### src/rtl/add_sub_sequencer.sv
// Sequential front-end driving a combinational WIDTH-bit adder/subtracter with an accumulator.
// Latency: LOAD/CLEAR 1 cycle, ADD/SUB 2 cycles from command accept to out_valid.
// Backpressure: one command in flight; in_ready drops until the result is taken via out_ready.
module add_sub_sequencer #(
   parameter int WIDTH = 4,
   parameter int CNT_W = 8
) (
   input  logic             clk,
   input  logic             rst_n,
   input  logic             in_valid,
   output logic             in_ready,
   input  logic [1:0]       in_op,
   input  logic [WIDTH-1:0] in_data,
   output logic [WIDTH-1:0] add_a,
   output logic [WIDTH-1:0] add_b,
   output logic             add_s,
   input  logic [WIDTH-1:0] add_sum,
   input  logic             add_v,
   output logic             out_valid,
   input  logic             out_ready,
   output logic [WIDTH-1:0] out_data,
   output logic             out_ovf,
   output logic             ovf_sticky,
   output logic [CNT_W-1:0] op_count
);

   localparam logic [1:0] OP_LOAD  = 2'b00;
   localparam logic [1:0] OP_ADD   = 2'b01;
   localparam logic [1:0] OP_SUB   = 2'b10;
   localparam logic [1:0] OP_CLEAR = 2'b11;

   typedef enum logic [1:0] {
      IDLE = 2'b00,
      EXEC = 2'b01,
      RESP = 2'b10
   } state_t;

   state_t           state;
   logic [WIDTH-1:0] acc;

   // The accumulator is what the consumer sees; it only moves on accept or in EXEC,
   // so it is naturally stable for the whole RESP stall.
   assign out_data = acc;

   // Command FSM: all outputs registered; adder inputs only move on ADD/SUB accept.
   always_ff @(posedge clk or negedge rst_n) begin
      if (!rst_n) begin
         state      <= IDLE;
         acc        <= '0;
         add_a      <= '0;
         add_b      <= '0;
         add_s      <= 1'b0;
         in_ready   <= 1'b1;
         out_valid  <= 1'b0;
         out_ovf    <= 1'b0;
         ovf_sticky <= 1'b0;
         op_count   <= '0;
      end else begin
         case (state)
            IDLE: begin
               if (in_valid && in_ready) begin
                  in_ready <= 1'b0;
                  case (in_op)
                     OP_LOAD: begin
                        acc       <= in_data;
                        out_ovf   <= 1'b0;
                        out_valid <= 1'b1;
                        state     <= RESP;
                     end
                     OP_CLEAR: begin
                        acc        <= '0;
                        out_ovf    <= 1'b0;
                        ovf_sticky <= 1'b0;
                        out_valid  <= 1'b1;
                        state      <= RESP;
                     end
                     default: begin
                        // ADD or SUB: present operands to the adder, result lands next edge
                        add_a <= acc;
                        add_b <= in_data;
                        add_s <= (in_op == OP_SUB);
                        state <= EXEC;
                     end
                  endcase
               end
            end
            EXEC: begin
               acc        <= add_sum;
               out_ovf    <= add_v;
               ovf_sticky <= ovf_sticky | add_v;
               op_count   <= op_count + CNT_W'(1);
               out_valid  <= 1'b1;
               state      <= RESP;
            end
            RESP: begin
               // Retiring returns to IDLE only; a waiting command is taken on the next edge.
               if (out_ready) begin
                  out_valid <= 1'b0;
                  in_ready  <= 1'b1;
                  state     <= IDLE;
               end
            end
            default: begin
               out_valid <= 1'b0;
               in_ready  <= 1'b1;
               state     <= IDLE;
            end
         endcase
      end
   end

endmodule

### config.mk
export PLATFORM = asap7
export DESIGN_NAME = add_sub_sequencer
export DESIGN_NICKNAME = d
export VERILOG_FILES = /design/src/rtl/add_sub_sequencer.sv
export SDC_FILE = /design/constraint.sdc
export NUM_CORES = 1
export LEC_CHECK = 0
export BUFFER_PORTS_ARGS = -buffer_cell BUFx3_ASAP7_75t_R
export CORE_UTILIZATION = 40
export CORNER = TC
export CTS_CLUSTER_SIZE = 24
export DETAILED_ROUTE_END_ITERATION = 6
export REMOVE_ABC_BUFFERS = 1
export SYNTH_ARGS = -nofsm -noshare
export SYNTH_HDL_FRONTEND = slang
export SYNTH_SLANG_ARGS = --single-unit
### constraint.sdc
# times in ps, capacitances in fF
create_clock -name clk -period 600 [get_ports clk]
set_input_delay 180 -clock clk [delete_from_list [all_inputs] [get_ports clk]]
set_output_delay 180 -clock clk [all_outputs]
set_load 2 [all_outputs]
# Word level (Yosys, flattened, before mapping)
# Cells that the tools add are included.
[totals] regBits=27
[classes] add_sub_neg=1 eq_ne=9 muxes=20 bitwise=3 n_reduce_logical=12
[ops] operator="3-bit AND reduction" count=6
[ops] operator="4-bit case mux with 2 select lines" count=2
[ops] operator="1-bit 2-to-1 mux" count=9
[ops] operator="8-bit by 1-bit adder with 8-bit output (second input constant)" count=1
[ops] operator="2-bit == test (second input constant)" count=3
[ops] operator="2-bit 2-to-1 mux" count=3
[ops] operator="2-bit != test (second input constant)" count=3
[ops] operator="1-bit case mux with 3 select lines" count=2
[ops] operator="2-bit case mux with 3 select lines" count=1
[ops] operator="2-bit logical NOT" count=2
[ops] operator="4-bit 2-to-1 mux" count=1
[ops] operator="1-bit case mux with 2 select lines" count=2
[ops] operator="3-bit by 1-bit != test with 1-bit output (second input constant)" count=1
[ops] operator="2-bit by 1-bit == test with 1-bit output (second input constant)" count=1
[ops] operator="2-bit by 1-bit != test with 1-bit output (second input constant)" count=1
[ops] operator="1-bit inverter" count=2
[ops] operator="2-bit AND reduction" count=1
[ops] operator="2-bit nonzero test" count=1
[ops] operator="2-bit OR reduction" count=1
[ops] operator="1-bit logical AND" count=1
[ops] operator="1-bit bitwise OR" count=1

# Logic depth before layout (Yosys ltp)
# Gate-level depths: netlist of run 1.
[logic_depth] word_depth=5 mapped_depth=5

# Least setup slack after synthesis of run 1
# No wires, ideal clock.
[synth_timing] kind="input port to flip-flop" start="input port in_op[1]" end="register add_a[0]" arrival_ps=327.0 setup_slack_ps=254.2 path_stages=5 cell_sequence="XNOR2x1 > OR5x1 > BUFx6f > NAND2x1 > OA21x2"
[synth_via] elab_chain_cells=4 elab_cells_between_ends=5 cone_classes="eq/ne: 1; bitwise: 1; reduce/logical: 3"
[synth_lines] item="start, declared" line="12" rtl="input logic [1:0] in_op,"
[synth_lines] item="2-bit == test / 2-bit logical NOT (equally long branches)" line="63" rtl="case (in_op)"
[synth_lines] item="2-bit OR reduction (no source line) *"
[synth_lines] item="1-bit inverter (no source line) *"
[synth_lines] item="3-bit AND reduction (no source line) *"
[synth_lines] item="end signal, assigned" line="50" rtl="add_a <= '0;"
[synth_lines] item="end signal, assigned" line="79" rtl="add_a <= acc;"
[synth_lines] item="end, declared" line="14" rtl="output logic [WIDTH-1:0] add_a,"
# Mark *: on every way between the ends. The rest lies on a longest branch, timed or not.
# A chain may end at the register's enable or synchronous reset.

# Final worst setup path of run 1
[layout_timing] start="register op_count[2]" end="output port op_count[2]"
[layout_rtl] item="start, declared" line="24" rtl="output logic [CNT_W-1:0] op_count"
[layout_rtl] item="start signal, assigned" line="91" rtl="op_count <= op_count + CNT_W'(1);"
# No word-level cell between the ends.

==> results.txt, run 1 <==
- The run finished with clean final reports.
- For this design the static power due to leakage is ~18 nW.
- On the final layout, the worst hold slack is 56.9 ps.
- Total power draw: 194 µW
- Cells after synthesis: between 100 and 150
- Final critical-path required period: around 360 ps
- The core region is ~46 µm².
* Port Buf Inserts: 39
- The die covers 79.0 µm².
* Worst Setup Start Kind: register
- Maximum vdd drop: 0.00155 V
- Clock tree synthesis found a total of 27 sinks.
* Starting Density: about two fifths
* DRC violations left: 0
* Cts-stage hold buffer count: 0
- Relative to the synthesized area, the layout overhead comes to 31.6%.
- P per Cell Area: 7770 nW/µm²
- The slowest stage of the critical path belongs to the cell DFFASRHQNx1.
- Derived from the worst setup path, the maximum achievable clock frequency is around 2.8 GHz.
- Measured along the y axis, the die boundary spans a little under 9 µm.
* H-tree depth: 1
* Global-route wire length before repair: between 500 and 600 µm
* Count of maximum capacitance violations: 0
* Fin crit share: between 50% and 60%
- Summing all placed instances gives a cell area of approximately 25 µm².
- Final instance area: 25.0 µm²
* Total routed wire length on the M2 layer: 141 µm
- At the end of the flow the core is filled with cells to between 50% and 60%.
* Aggregate negative setup slack: 0 ps
- Data on the critical path arrives at its endpoint at 176 ps.
- Slew @ Worst Pin: between 100 and 150 ps
* Standard-cell rows: 25
* CP Data Required Time: about 420 ps
- For the worst-skew pair, the clock arrives at the later sink with an insertion delay of just under 50 ps.
* Routed wire per std cell: roughly 1.5 µm
- The total count of hold-check failures in the final report came to 0.
* Die X: 8.89 µm
* Total CTS buffers: 3
- Wirelength, routed: ~360 µm
* Cell breakdown of the critical path: INVx1 > BUFx3
- 0 antenna diodes ended up in the layout.
* Headroom to the max-slew limit: between 50% and 60%
- Sequential element share of the synthesized area: between 50% and 60%
* Final setup violating endpoints: 0
- For this run, the number of Yosys warnings is 1.
- Setup repair after global routing missed its margin: no
* Leftover overflow at the end of global routing: 0
- Final slew viol count: 0
- The path class of the tightest hold or removal check is reg -> reg.
- In this run, distinct cell masters in the synthesized netlist total 25.
- In this run the worst path has a maximum fanout of 5.
- Critical path endpoint category: output port
* Worst Path Class, Setup: reg -> out
- In this run the remaining antenna-violating nets after routing total 0.
- Post-cts gate resize count: 0
* Buffer cell driving the clock tree root: BUFx2
* Number of nets in the layout: ~210
- Worst path bufs/invs: 2
- Average cell area after synthesis: between 0.1 and 0.15 µm²
- Once detailed placement completed, the half-perimeter wirelength came to about 290 µm.
* Global-route usage over all layers: 5.95%
- The routed design uses 160 µm of M3 wire.
* Delay of the slowest cell on the worst path: just over 80 ps
- In the final layout, the share of cells above drive strength 1 is between 40% and 50%.
- Across all layers, the routed design uses around 1300 vias.
- Gpl congestion: between 0.4 and 0.5
- Between clock sinks in the finished design, the worst skew comes to 4.43 ps.
- The first TritonRoute pass finished after 2 iterations.
- Count of state elements after synthesis: 27
- Iter 0 DRT Violations: 13
- Netlist Area Pre-Place: around 19 µm²
- After detailed routing, the number of vias per cell comes to 5.41.
- Broken down by cell family, the worst path's largest delay share belongs to flip-flops.
- 40 I/O pins were placed.
* Setup Buffers After CTS: 0
- Total length of routed M4 wires: ~38 µm
* Clock tree from TritonCTS: done
* Clock Pin Slew Worst Setup and Hold Paths: roughly 43 ps
- Entering global routing, the biggest net connects 28 pins.
* Number of buffers between clock root and the deepest sink: 2
* Number of global-route vias before repair: 1258
[cell usage in the layout, fill, tap and decap left out]
master	instances
AOI21x1	2
AO21x2	4
OA21x2	9
AO22x1	1
AO21x1	1
AND2x2	7
TIEHIx1	27
OR4x1	3
AND4x1	1
BUFx2	4
AOI22x1	1
XNOR2x2	8
NAND2x1	7
OAI21x1	2
INVx4	1
AO32x1	6
DFFASRHQNx1	27
AND3x1	1
XNOR2x1	1
BUFx3	39
OR3x1	3
OR5x1	1
OR2x2	6
INVx1	30
NOR2x1	1
[cells in the mapped netlist]
| cell type | count | area (µm²) |
|---|---|---|
| AND2x2 | 7 | 0.612 |
| AND3x1 | 1 | 0.0875 |
| AND4x1 | 1 | 0.102 |
| AO21x1 | 1 | 0.0875 |
| AO21x2 | 4 | 0.408 |
| AO22x1 | 1 | 0.131 |
| AO32x1 | 6 | 0.700 |
| AOI21x1 | 2 | 0.233 |
| AOI22x1 | 1 | 0.146 |
| BUFx2 | 2 | 0.146 |
| BUFx6f | 1 | 0.146 |
| DFFASRHQNx1 | 27 | 10.2 |
| INVx1 | 30 | 1.31 |
| INVx4 | 1 | 0.0875 |
| NAND2x1 | 7 | 0.612 |
| NOR2x1 | 1 | 0.0875 |
| OA21x2 | 9 | 0.919 |
| OAI21x1 | 2 | 0.233 |
| OR2x2 | 6 | 0.525 |
| OR3x1 | 3 | 0.262 |
| OR4x1 | 3 | 0.306 |
| OR5x1 | 1 | 0.117 |
| TIEHIx1 | 1 | 0.0437 |
| XNOR2x1 | 1 | 0.175 |
| XNOR2x2 | 8 | 1.28 |
[final timing paths]
path / end / cells after the start / startpoint / slack, ps
worst max-delay path: op_count[2] / 2 / op_count[2]$_DFFE_PN0P_ / 244
worst max register to register: add_a[0]$_DFFE_PN0P_ / 4 / state[0]$_DFFE_PN0P_ / 290
min in group asynchronous: out_data[0]$_DFFE_PN0P_ / 1 / rst_n / 128
max in group asynchronous: in_ready$_DFFE_PN1P_ / 1 / rst_n / 423
worst min-delay path: out_ovf$_DFFE_PN0P_ / 1 / out_ovf$_DFFE_PN0P_ / 57
worst min register to register: out_ovf$_DFFE_PN0P_ / 1 / out_ovf$_DFFE_PN0P_ / 57
[where the power goes]
group	leakage, nW	switching, mW	total (mW)	internal, mW
Combinational	13.1	0.0377	0.0906	0.0528
Sequential	4.45	0.0101	0.0819	0.0718
Clock	0.273	0.0150	0.0218	0.00684
[sequential cells by signal, summed over array words and instances (netlist names)]
| signal | flops |
|---|---|
| op_count | 8 |
| add_a | 4 |
| add_b | 4 |
| out_data | 4 |
| state | 2 |
| add_s | 1 |
| in_ready | 1 |
| out_ovf | 1 |
| out_valid | 1 |
| ovf_sticky | 1 |
[metal layers]
layer	vias up	global-route usage, %	part of all wire, %
M3	95	10.8	44
M6	0	0	0
M4	26	2.59	11
M1	503	-	-
M5	0	2.82	5.6
M2	690	13.2	39
M7	-	0	0
[area by class of cell]
type                       count  area [µm²]
timing repair buffer          39        3.41
inverter                      31        1.40
fill                         257        21.3
tap                           50        1.46
multi-input combinational     65        7.03
clock buffer                   4       0.292
sequential                    27        10.2
tie                           27        1.18
[through the flow]
step           worst slack [ps]  std cells
2_1_floorplan               235        150
3_3_place_gp                202        239
3_5_place_dp                197        239
4_1_cts                     243        243
5_1_grt                     235        243
6_report                    244        243
[worst reg2reg max path: stages, from the launching register on]
cell and delay, ps:
DFFASRHQNx1 85, INVx1 48, OR5x1 102, NAND2x1 33, OA21x2 25
[logic make-up (layout without fill, tap and decap cells)]
family                    Yosys count  in the layout  synth area share [%]
and+or+nand+nor                    30             30                  14.3
DFF                                27             27                  53.9
AOI/OAI and AO/OA                  26             26                  15.0
buffers and inverters              34             74                  8.90
xor gates and xnor gates            9              9                  7.67
other                               1             27                 0.230
Power figures use the tool's default switching activity.
==> inputs of run 2 (changes only) <==
--- a/config.mk
+++ b/config.mk
@@ -5,11 +5,13 @@
 export SDC_FILE = /design/constraint.sdc
 export NUM_CORES = 1
 export LEC_CHECK = 0
+export ABC_AREA = 1
 export BUFFER_PORTS_ARGS = -buffer_cell BUFx3_ASAP7_75t_R
 export CORE_UTILIZATION = 40
 export CORNER = TC
 export CTS_CLUSTER_SIZE = 24
 export DETAILED_ROUTE_END_ITERATION = 6
+export PLACE_DENSITY = 0.66
 export REMOVE_ABC_BUFFERS = 1
 export SYNTH_ARGS = -nofsm -noshare
 export SYNTH_HDL_FRONTEND = slang
==> constraint.sdc (replaced) <==
# times in ps, capacitances in fF
create_clock -name clk -period 302 [get_ports clk]
set_input_delay 90.6 -clock clk [delete_from_list [all_inputs] [get_ports clk]]
set_output_delay 90.6 -clock clk [all_outputs]
set_load 2 [all_outputs]
==> run 2 against run 1 <==
Non-clock buffer count rose by 4; utilization fell by 1.7 points; largest power group unchanged; wire length fell by 0.83%; critical path depth did not move; synthesized area rose by 15%; synthesized cell count rose by 14%; sequential cell count did not move; power rose by 140%; via count rose by 5.6%.
==> results.txt, run 2 <==
* Inst Count DP: 263 (+10%)
- In this run the critical register-to-register path is launched from state[1]$_DFFE_PN0P_.
* Total number of vias: 1387 (+5.6%)
- Subtracting the final worst setup slack from the clock period gives approximately 260 ps.
* Fin crit share: between 80% and 90%
- Number of antenna-violating nets in the routed design: 0 (unchanged)
- By area the synthesized netlist is led by DFFASRHQNx1 47%, OAI21x1 13%, NAND3x1 5.9%, INVx1 5.6%, NAND2x1 5.2%.
- M3 wire length: 175 µm (+9.4%)
- The number of buffers added for setup after CTS came to 0 (unchanged).
- The horizontal extent of the die came to 9.39 µm (+5.6%).
* P per Cell Area: 16400 nW/µm² (+110%)
- The die extent in y was 9.39 µm (+5.6%).
- Critical path endpoint category: output port
- Synth-to-layout area growth: 28.3%
- Worst reg2reg path depth: 6 (+2)
* Standard-cell rows: 27 (+8.0%)
- The flow ran to the end, and the final reports show no timing, DRC or antenna violations.
* Port Buf Inserts: 39 (unchanged)
* Cell area after placement: 27.6 µm² (+12%)
- Endpoint of the worst register-to-register path: op_count[3]$_DFFE_PN0P_
- The worst reg-to-reg setup slack is 57 ps (-234 ps).
- The setup total negative slack came to 0 ps (unchanged).
- Headroom to the max-slew limit: 73.7% (+14 points)
- The measured slew at the worst slew-check pin came to 84.2 ps (-44.1 ps).
- TritonCTS built the clock tree.
- Worst Setup Start Kind: register
* Clock Pin Slew Worst Setup and Hold Paths: 46 ps (+3 ps)
- Final slew viol count: 0 (unchanged)
* Setup repair after global routing missed its margin: no
- Among all flip-flop cells after synthesis, the most frequent one is DFFASRHQNx1.
- The proportion of layout cells with a drive suffix above 1 is 30.0% (-10 points).
- The pin count of the biggest net entering global routing came to 28 (unchanged).
- The buffer levels on the longest clock path was 2 (unchanged).
- Area of the core region: 53.5 µm² (+16%)
* Cell with the most instances after synthesis: INVx1
- DRC violations left: 0 (unchanged)
* Total length of routed M4 wires: 19 µm (-50%)
- The largest fanout of any net on the critical path was 3 (-2).
- Worst skew pair latency: 51 ps (+2 ps)
* Leakage power of the design: 19.1 nW (+7.7%)
- Most common library cell in the layout ignoring fill and taps: BUFx3
- Diode insertion count for antenna repair: 0 (unchanged)
- Worst-case clock skew: 5.00 ps (+0.572 ps)
- CP Data Arrival Time: 174 ps (-2 ps)
- The total global routing track utilization is 5.52% (-0.43 points).
* Global-route wire length before repair: 627 µm (+7.4%)
- HP Class: in -> async
- The count of max-cap constraint violations is 0 (unchanged).
* CP Data Required Time: 211 ps (-209 ps)
- Tracing the worst setup path back leads to its startpoint at in_ready$_DFFE_PN1P_.
- Cts-stage hold buffer count: 0 (unchanged)
* Post-cts gate resize count: 0 (unchanged)
* Fraction of synthesized cell area taken by the top area cell type: 46.9% (-7.0 points)
- Maximum vdd drop: 0.00334 V (+120%)
* Number of clock sinks seen by CTS: 27 (unchanged)
* Cells after synthesis: 145 (+14%)
- The total grt overflow was 0 (unchanged).
* Sequential element share of the synthesized area: 46.9% (-7.0 points)
- The number of synthesis warnings came to 1 (unchanged).
- The average footprint of a synthesized cell came to 0.151 µm² (+0.62%).
* Netlist Area Pre-Place: 21.8 µm² (+15%)
- Leaving out fill and tap cells, the most frequent cells in the layout are 43 x BUFx3, 28 x INVx1, 27 x DFFASRHQNx1, 27 x TIEHIx1, 25 x OAI21x1.
- The critical path in this run is classified as reg -> out.
- Gpl congestion: 0.497 (+0.71%)
- The wire length on M2 came to 135 µm (-4.3%).
- Final hold viol count: 0 (unchanged)
* DPL Wire Length: 293 µm (+2.0%)
- Share of flip-flops with an asynchronous set or reset: 100% (unchanged)
- Final setup violating endpoints: 0 (unchanged)
- Static timing analysis puts the maximum clock frequency at roughly 3.8 GHz.
- Number of nets in the layout: 229 (+9.6%)
- Routed wire per std cell: 1.34 µm (-9.7%)
* Wirelength, routed: 357 µm (-0.83%)
- The post-route cell area is 28.0 µm² (+12%).
- Iter 0 DRT Violations: 27 (+14)
- Vias per cell: 5.19 (-3.9%)
* Number of global-route vias before repair: 1428 (+14%)
- The root buffer cell chosen for the clock tree is BUFx2.
- Ports: 40 (unchanged)
* Cell variety after synth: 25 (unchanged)
* Leading cell types by count after synthesis: 28 x INVx1, 27 x DFFASRHQNx1, 25 x OAI21x1
- Largest reg by FF count: op_count
* Count of state elements after synthesis: 27 (unchanged)
- The number of non-filler instances in the completed layout was 267 (+9.9%).
* Cell type with the highest aggregate area in the netlist: DFFASRHQNx1
- The number of flip-flops in the largest register was 8 (unchanged).
- Area of the die: 88.1 µm² (+11%)
- The count of H-tree levels built during CTS was 1 (unchanged).
* Starting Density: 40.8% (-0.27 points)
- The clock buffer count from CTS was 3 (unchanged).
- Number of search-and-repair iterations in the first detailed-routing pass: 2 (unchanged)
run 2: changes by cell type after synthesis, sizes merged, moves of 5 or more:
cell	before	now
AO32	6	0
OAI21	2	25
OR2	6	0
XNOR2	9	1
XOR2	0	5
NOR2	1	10
OA21	9	1
NAND2	7	15
NAND3	0	8
AND2	7	2
run 2: metal layers:
layer,GRT usage [%],vias up,share of wire [%]
M7,0,-,0
M6,0,0,0
M5,3.16,0,7.6
M4,1.35,30,5.3
M3,11.0,55,49
M2,11.6,746,38
M1,-,556,-
run 2: where the power goes:
part / leakage [nW] / total, mW / switching (mW) / internal (mW)
clock network: 0.512 / 0.0560 / 0.0318 / 0.0242
logic: 14.3 / 0.229 / 0.131 / 0.0979
registers: 4.35 / 0.174 / 0.0283 / 0.146
run 2: logic make-up after synthesis:
group           after synthesis  synth area share, %
xor+xnor                      6                 4.41
flops                        27                 46.9
compound gates               34                 17.6
other cells                   1                0.200
buf+inv                      36                 9.82
simple gates                 41                 21.1
run 2: how the worst max path moves through the flow:
stage                             to  depth (start not counted)
2_1_floorplan  out_valid$_DFFE_PN0P_                          6
3_3_place_gp    add_a[2]$_DFFE_PN0P_                          6
3_5_place_dp    add_a[0]$_DFFE_PN0P_                          6
4_1_cts                     in_ready                          2
5_1_grt                     in_ready                          2
6_report                    in_ready                          2
run 2: layout make-up:
class / count / area (µm²)
fillers: 320 / 25.5
flip-flops and latches: 27 / 10.2
multi-input cells: 81 / 9.40
repair buffers: 43 / 3.76
well taps: 54 / 1.57
inverters: 31 / 1.41
tie cells: 27 / 1.18
clock buffers: 4 / 0.423
run 2: per-stage QoR:
| stage | util, % | worst slack [ps] | hold slack (ps) | power (mW) |
|---|---|---|---|---|
| after global placement | 51.5 | 34.7 | 56.2 | 0.409 |
| after detailed placement | 51.5 | 31.3 | 56.7 | 0.410 |
| final | 52.3 | 37.4 | 36.4 | 0.459 |
| after CTS | 52.3 | 34.3 | 37.3 | 0.465 |
| after floorplan | - | 21.6 | 54.8 | 0.328 |
| after global routing | 52.3 | 29.1 | 35.2 | 0.480 |
run 2: critical path, cell delays in order, from the launching register on:
cell         delay (ps)
DFFASRHQNx1          71
INVx1                26
BUFx3                25
==> inputs of run 3 (changes only) <==
--- a/config.mk
+++ b/config.mk
@@ -11,8 +11,10 @@
 export CORNER = TC
 export CTS_CLUSTER_SIZE = 24
 export DETAILED_ROUTE_END_ITERATION = 6
+export MAX_ROUTING_LAYER = M5
 export PLACE_DENSITY = 0.66
 export REMOVE_ABC_BUFFERS = 1
+export SKIP_CTS_REPAIR_TIMING = 1
 export SYNTH_ARGS = -nofsm -noshare
 export SYNTH_HDL_FRONTEND = slang
 export SYNTH_SLANG_ARGS = --single-unit
==> run 3 against run 2 <==
Non-clock buffer count is the same; sequential power is essentially flat; design area is the same; worst hold slack gained 0.18 ps.
==> results.txt, run 3 (synthesis results as in run 2) <==
- Number of buffers between clock root and the deepest sink: 2 (unchanged)
- The maximum VDD drop came to 0.00319 V (-4.6%).
* Wirelength, routed: 361 µm (+1.1%)
- Count of maximum capacitance violations: 0 (unchanged)
- TritonCTS built the clock tree.
- The proportion of layout cells with a drive suffix above 1 is 30.0% (unchanged).
- The clock sink count came to 27 (unchanged).
- The initial core utilization was 40.8% (unchanged).
- Worst-case clock skew: 5.88 ps (+0.881 ps)
- The area added between synthesis and finish came to 28.3% (unchanged).
* Net switching power: 191 µW (-0.24%)
* Setup repair after global routing missed its margin: no
* Largest reg by FF count: op_count
- STA classifies the critical path startpoint as a register.
- Routed wire per std cell: 1.35 µm (+1.1%)
- Aggregate negative setup slack: 0 ps (unchanged)
- The largest fanout of any net on the critical path is 3 (unchanged).
* Headroom to the max-slew limit: 74.5% (+0.81 points)
* Logic gate share of total power: 49.9% (about the same)
* H-tree depth: 1 (unchanged)
- Design internal power: 268 µW (about the same)
- The net total in the final layout was 229 (unchanged).
- Max Fclk: 3.78 GHz (about the same)
- Critical path endpoint category: output port
- The horizontal extent of the die was 9.39 µm (unchanged).
- HP Class: in -> async
* Total number of vias: 1396 (+0.65%)
* Number of search-and-repair iterations in the first detailed-routing pass: 2 (unchanged)
- Number of antenna-violating nets in the routed design: 0 (unchanged)
- The library cell used most frequently in the layout, excluding fill and tap cells, is BUFx3.
- The wire length of the first global-routing pass is 636 µm (+1.4%).
- CP Data Arrival Time: 174 ps (about the same)
* Standard-cell rows: 27 (unchanged)
- The number of non-filler instances in the completed layout is 267 (unchanged).
* Largest net degree at the start of global routing: 28 (unchanged)
* Largest register FFs: 8 (unchanged)
* Area of the die: 88.1 µm² (unchanged)
- The clock-pin slew reported for the worst setup and hold paths after clock tree synthesis came to 47 ps (about the same).
- The placed instance count is 263 (unchanged).
- The leakage power total was 19.1 nW (unchanged).
- The worst setup path is of the reg -> out kind.
- Gpl congestion: 0.522 (+4.9%)
- The proportion of power drawn by the clock network came to 12.2% (about the same).
- Number of global-route vias before repair: 1405 (-1.6%)
* Leftover overflow at the end of global routing: 0 (unchanged)
- Global-route usage over all layers: 7.31% (+1.8 points)
- Final setup violating endpoints: 0 (unchanged)
- The die extent in y is 9.39 µm (unchanged).
* Diode insertion count for antenna repair: 0 (unchanged)
* Flop pwr share: 37.9% (about the same)
- The total power divided by cell area was 16400 nW/µm² (about the same).
* CP Data Required Time: 211 ps (about the same)
- Slew @ Worst Pin: 81.6 ps (-2.58 ps)
- The count of boundary I/O pins came to 40 (unchanged).
* Multi-input logic area: 9.40 µm² (unchanged)
- Final slew viol count: 0 (unchanged)
- The number of DRC markers after the initial detailed-route iteration came to 13 (-52%).
- Total CTS buffers: 3 (unchanged)
- Fillers: 313 (-2.2%)
* Most used cells in the layout excluding fill and tap cells: 43 x BUFx3, 28 x INVx1, 27 x DFFASRHQNx1, 27 x TIEHIx1, 25 x OAI21x1
- Port Buf Inserts: 39 (unchanged)
- DPL Wire Length: 294 µm (about the same)
- DRC violations left: 0 (unchanged)
- The time the final worst path needs with I/O delays and setup was 265 ps (+0.126 ps).
- The area of the core was 53.5 µm² (unchanged).
- The total count of hold-check failures in the final report came to 0 (unchanged).
* Vias per cell: 5.23 (+0.65%)
- Buffer cell driving the clock tree root: BUFx2
* Register Area: 10.2 µm² (unchanged)
- The source-to-sink clock delay at the later pin of the worst-skew pair came to 52 ps (about the same).
- The switching share of power was 41.6% (-0.056 points).
- The final clock period utilization by the worst path came to 87.7% (about the same).
- Run status: complete, no violations
## run 3: power groups by stage
stage | sequential, mW | clock [mW] | combinational, mW
after global placement | 0.178 | 0 | 0.231
after CTS | 0.174 | 0.0576 | 0.232
after floorplan | 0.176 | 0 | 0.152
after global routing | 0.177 | 0.0600 | 0.243
after detailed placement | 0.178 | 0 | 0.232
final | 0.174 | 0.0561 | 0.229
## run 3: metal layers
metal  up-vias  routed length [µm]  global-route usage, %  part of all wire, %
M4          31                  15                  0.978                  4.2
M3          59                 183                   11.6                   51
M2         750                 140                   12.0                   39
M1         556                   -                      -                    -
M7           -                   0                      -                    0
M6           0                   0                      -                    0
M5           0                  22                   2.73                  6.1
## run 3: final cells by class
class	instances	area share (%)
Multi-Input combinational cell	81	33.6
Inverter	31	5.05
Clock buffer	4	1.51
Tap cell	54	5.63
Tie cell	27	4.22
Timing Repair Buffer	43	13.4
Sequential cell	27	36.6
## run 3: path summary, 6_finish.rpt
| check | from | end | slack [ps] | cells after the start |
|---|---|---|---|---|
| max in group asynchronous | rst_n | in_ready$_DFFE_PN1P_ | 215 | 1 |
| hold / removal | rst_n | op_count[7]$_DFFE_PN0P_ | 37 | 1 |
| setup / recovery | op_count[4]$_DFFE_PN0P_ | op_count[4] | 37 | 2 |
| setup reg to reg | state[1]$_DFFE_PN0P_ | op_count[3]$_DFFE_PN0P_ | 58 | 6 |
| min in group clk | out_ready | state[1]$_DFFE_PN0P_ | 41 | 2 |
| hold reg to reg | add_s$_DFFE_PN0P_ | add_s$_DFFE_PN0P_ | 53 | 1 |
## run 3: per-stage QoR
step / setup WS (ps) / hold WS [ps] / area [µm²] / total power [mW] / utilization, %
final: 37.3 / 36.6 / 28.0 / 0.459 / 52.3
after global routing: 29.7 / 36.3 / 28.0 / 0.480 / 52.3
after CTS: 35.8 / 37.6 / 28.0 / 0.464 / 52.3
after detailed placement: 32.1 / 56.7 / 27.6 / 0.410 / 51.5
after global placement: 34.7 / 56.2 / 27.6 / 0.409 / 51.5
after floorplan: 21.6 / 54.8 / 22.2 / 0.328 / -
## run 3: worst max-delay path, cell delays in order (launching register included)
cell and delay (ps):
DFFASRHQNx1 72, INVx1 25, BUFx3 25
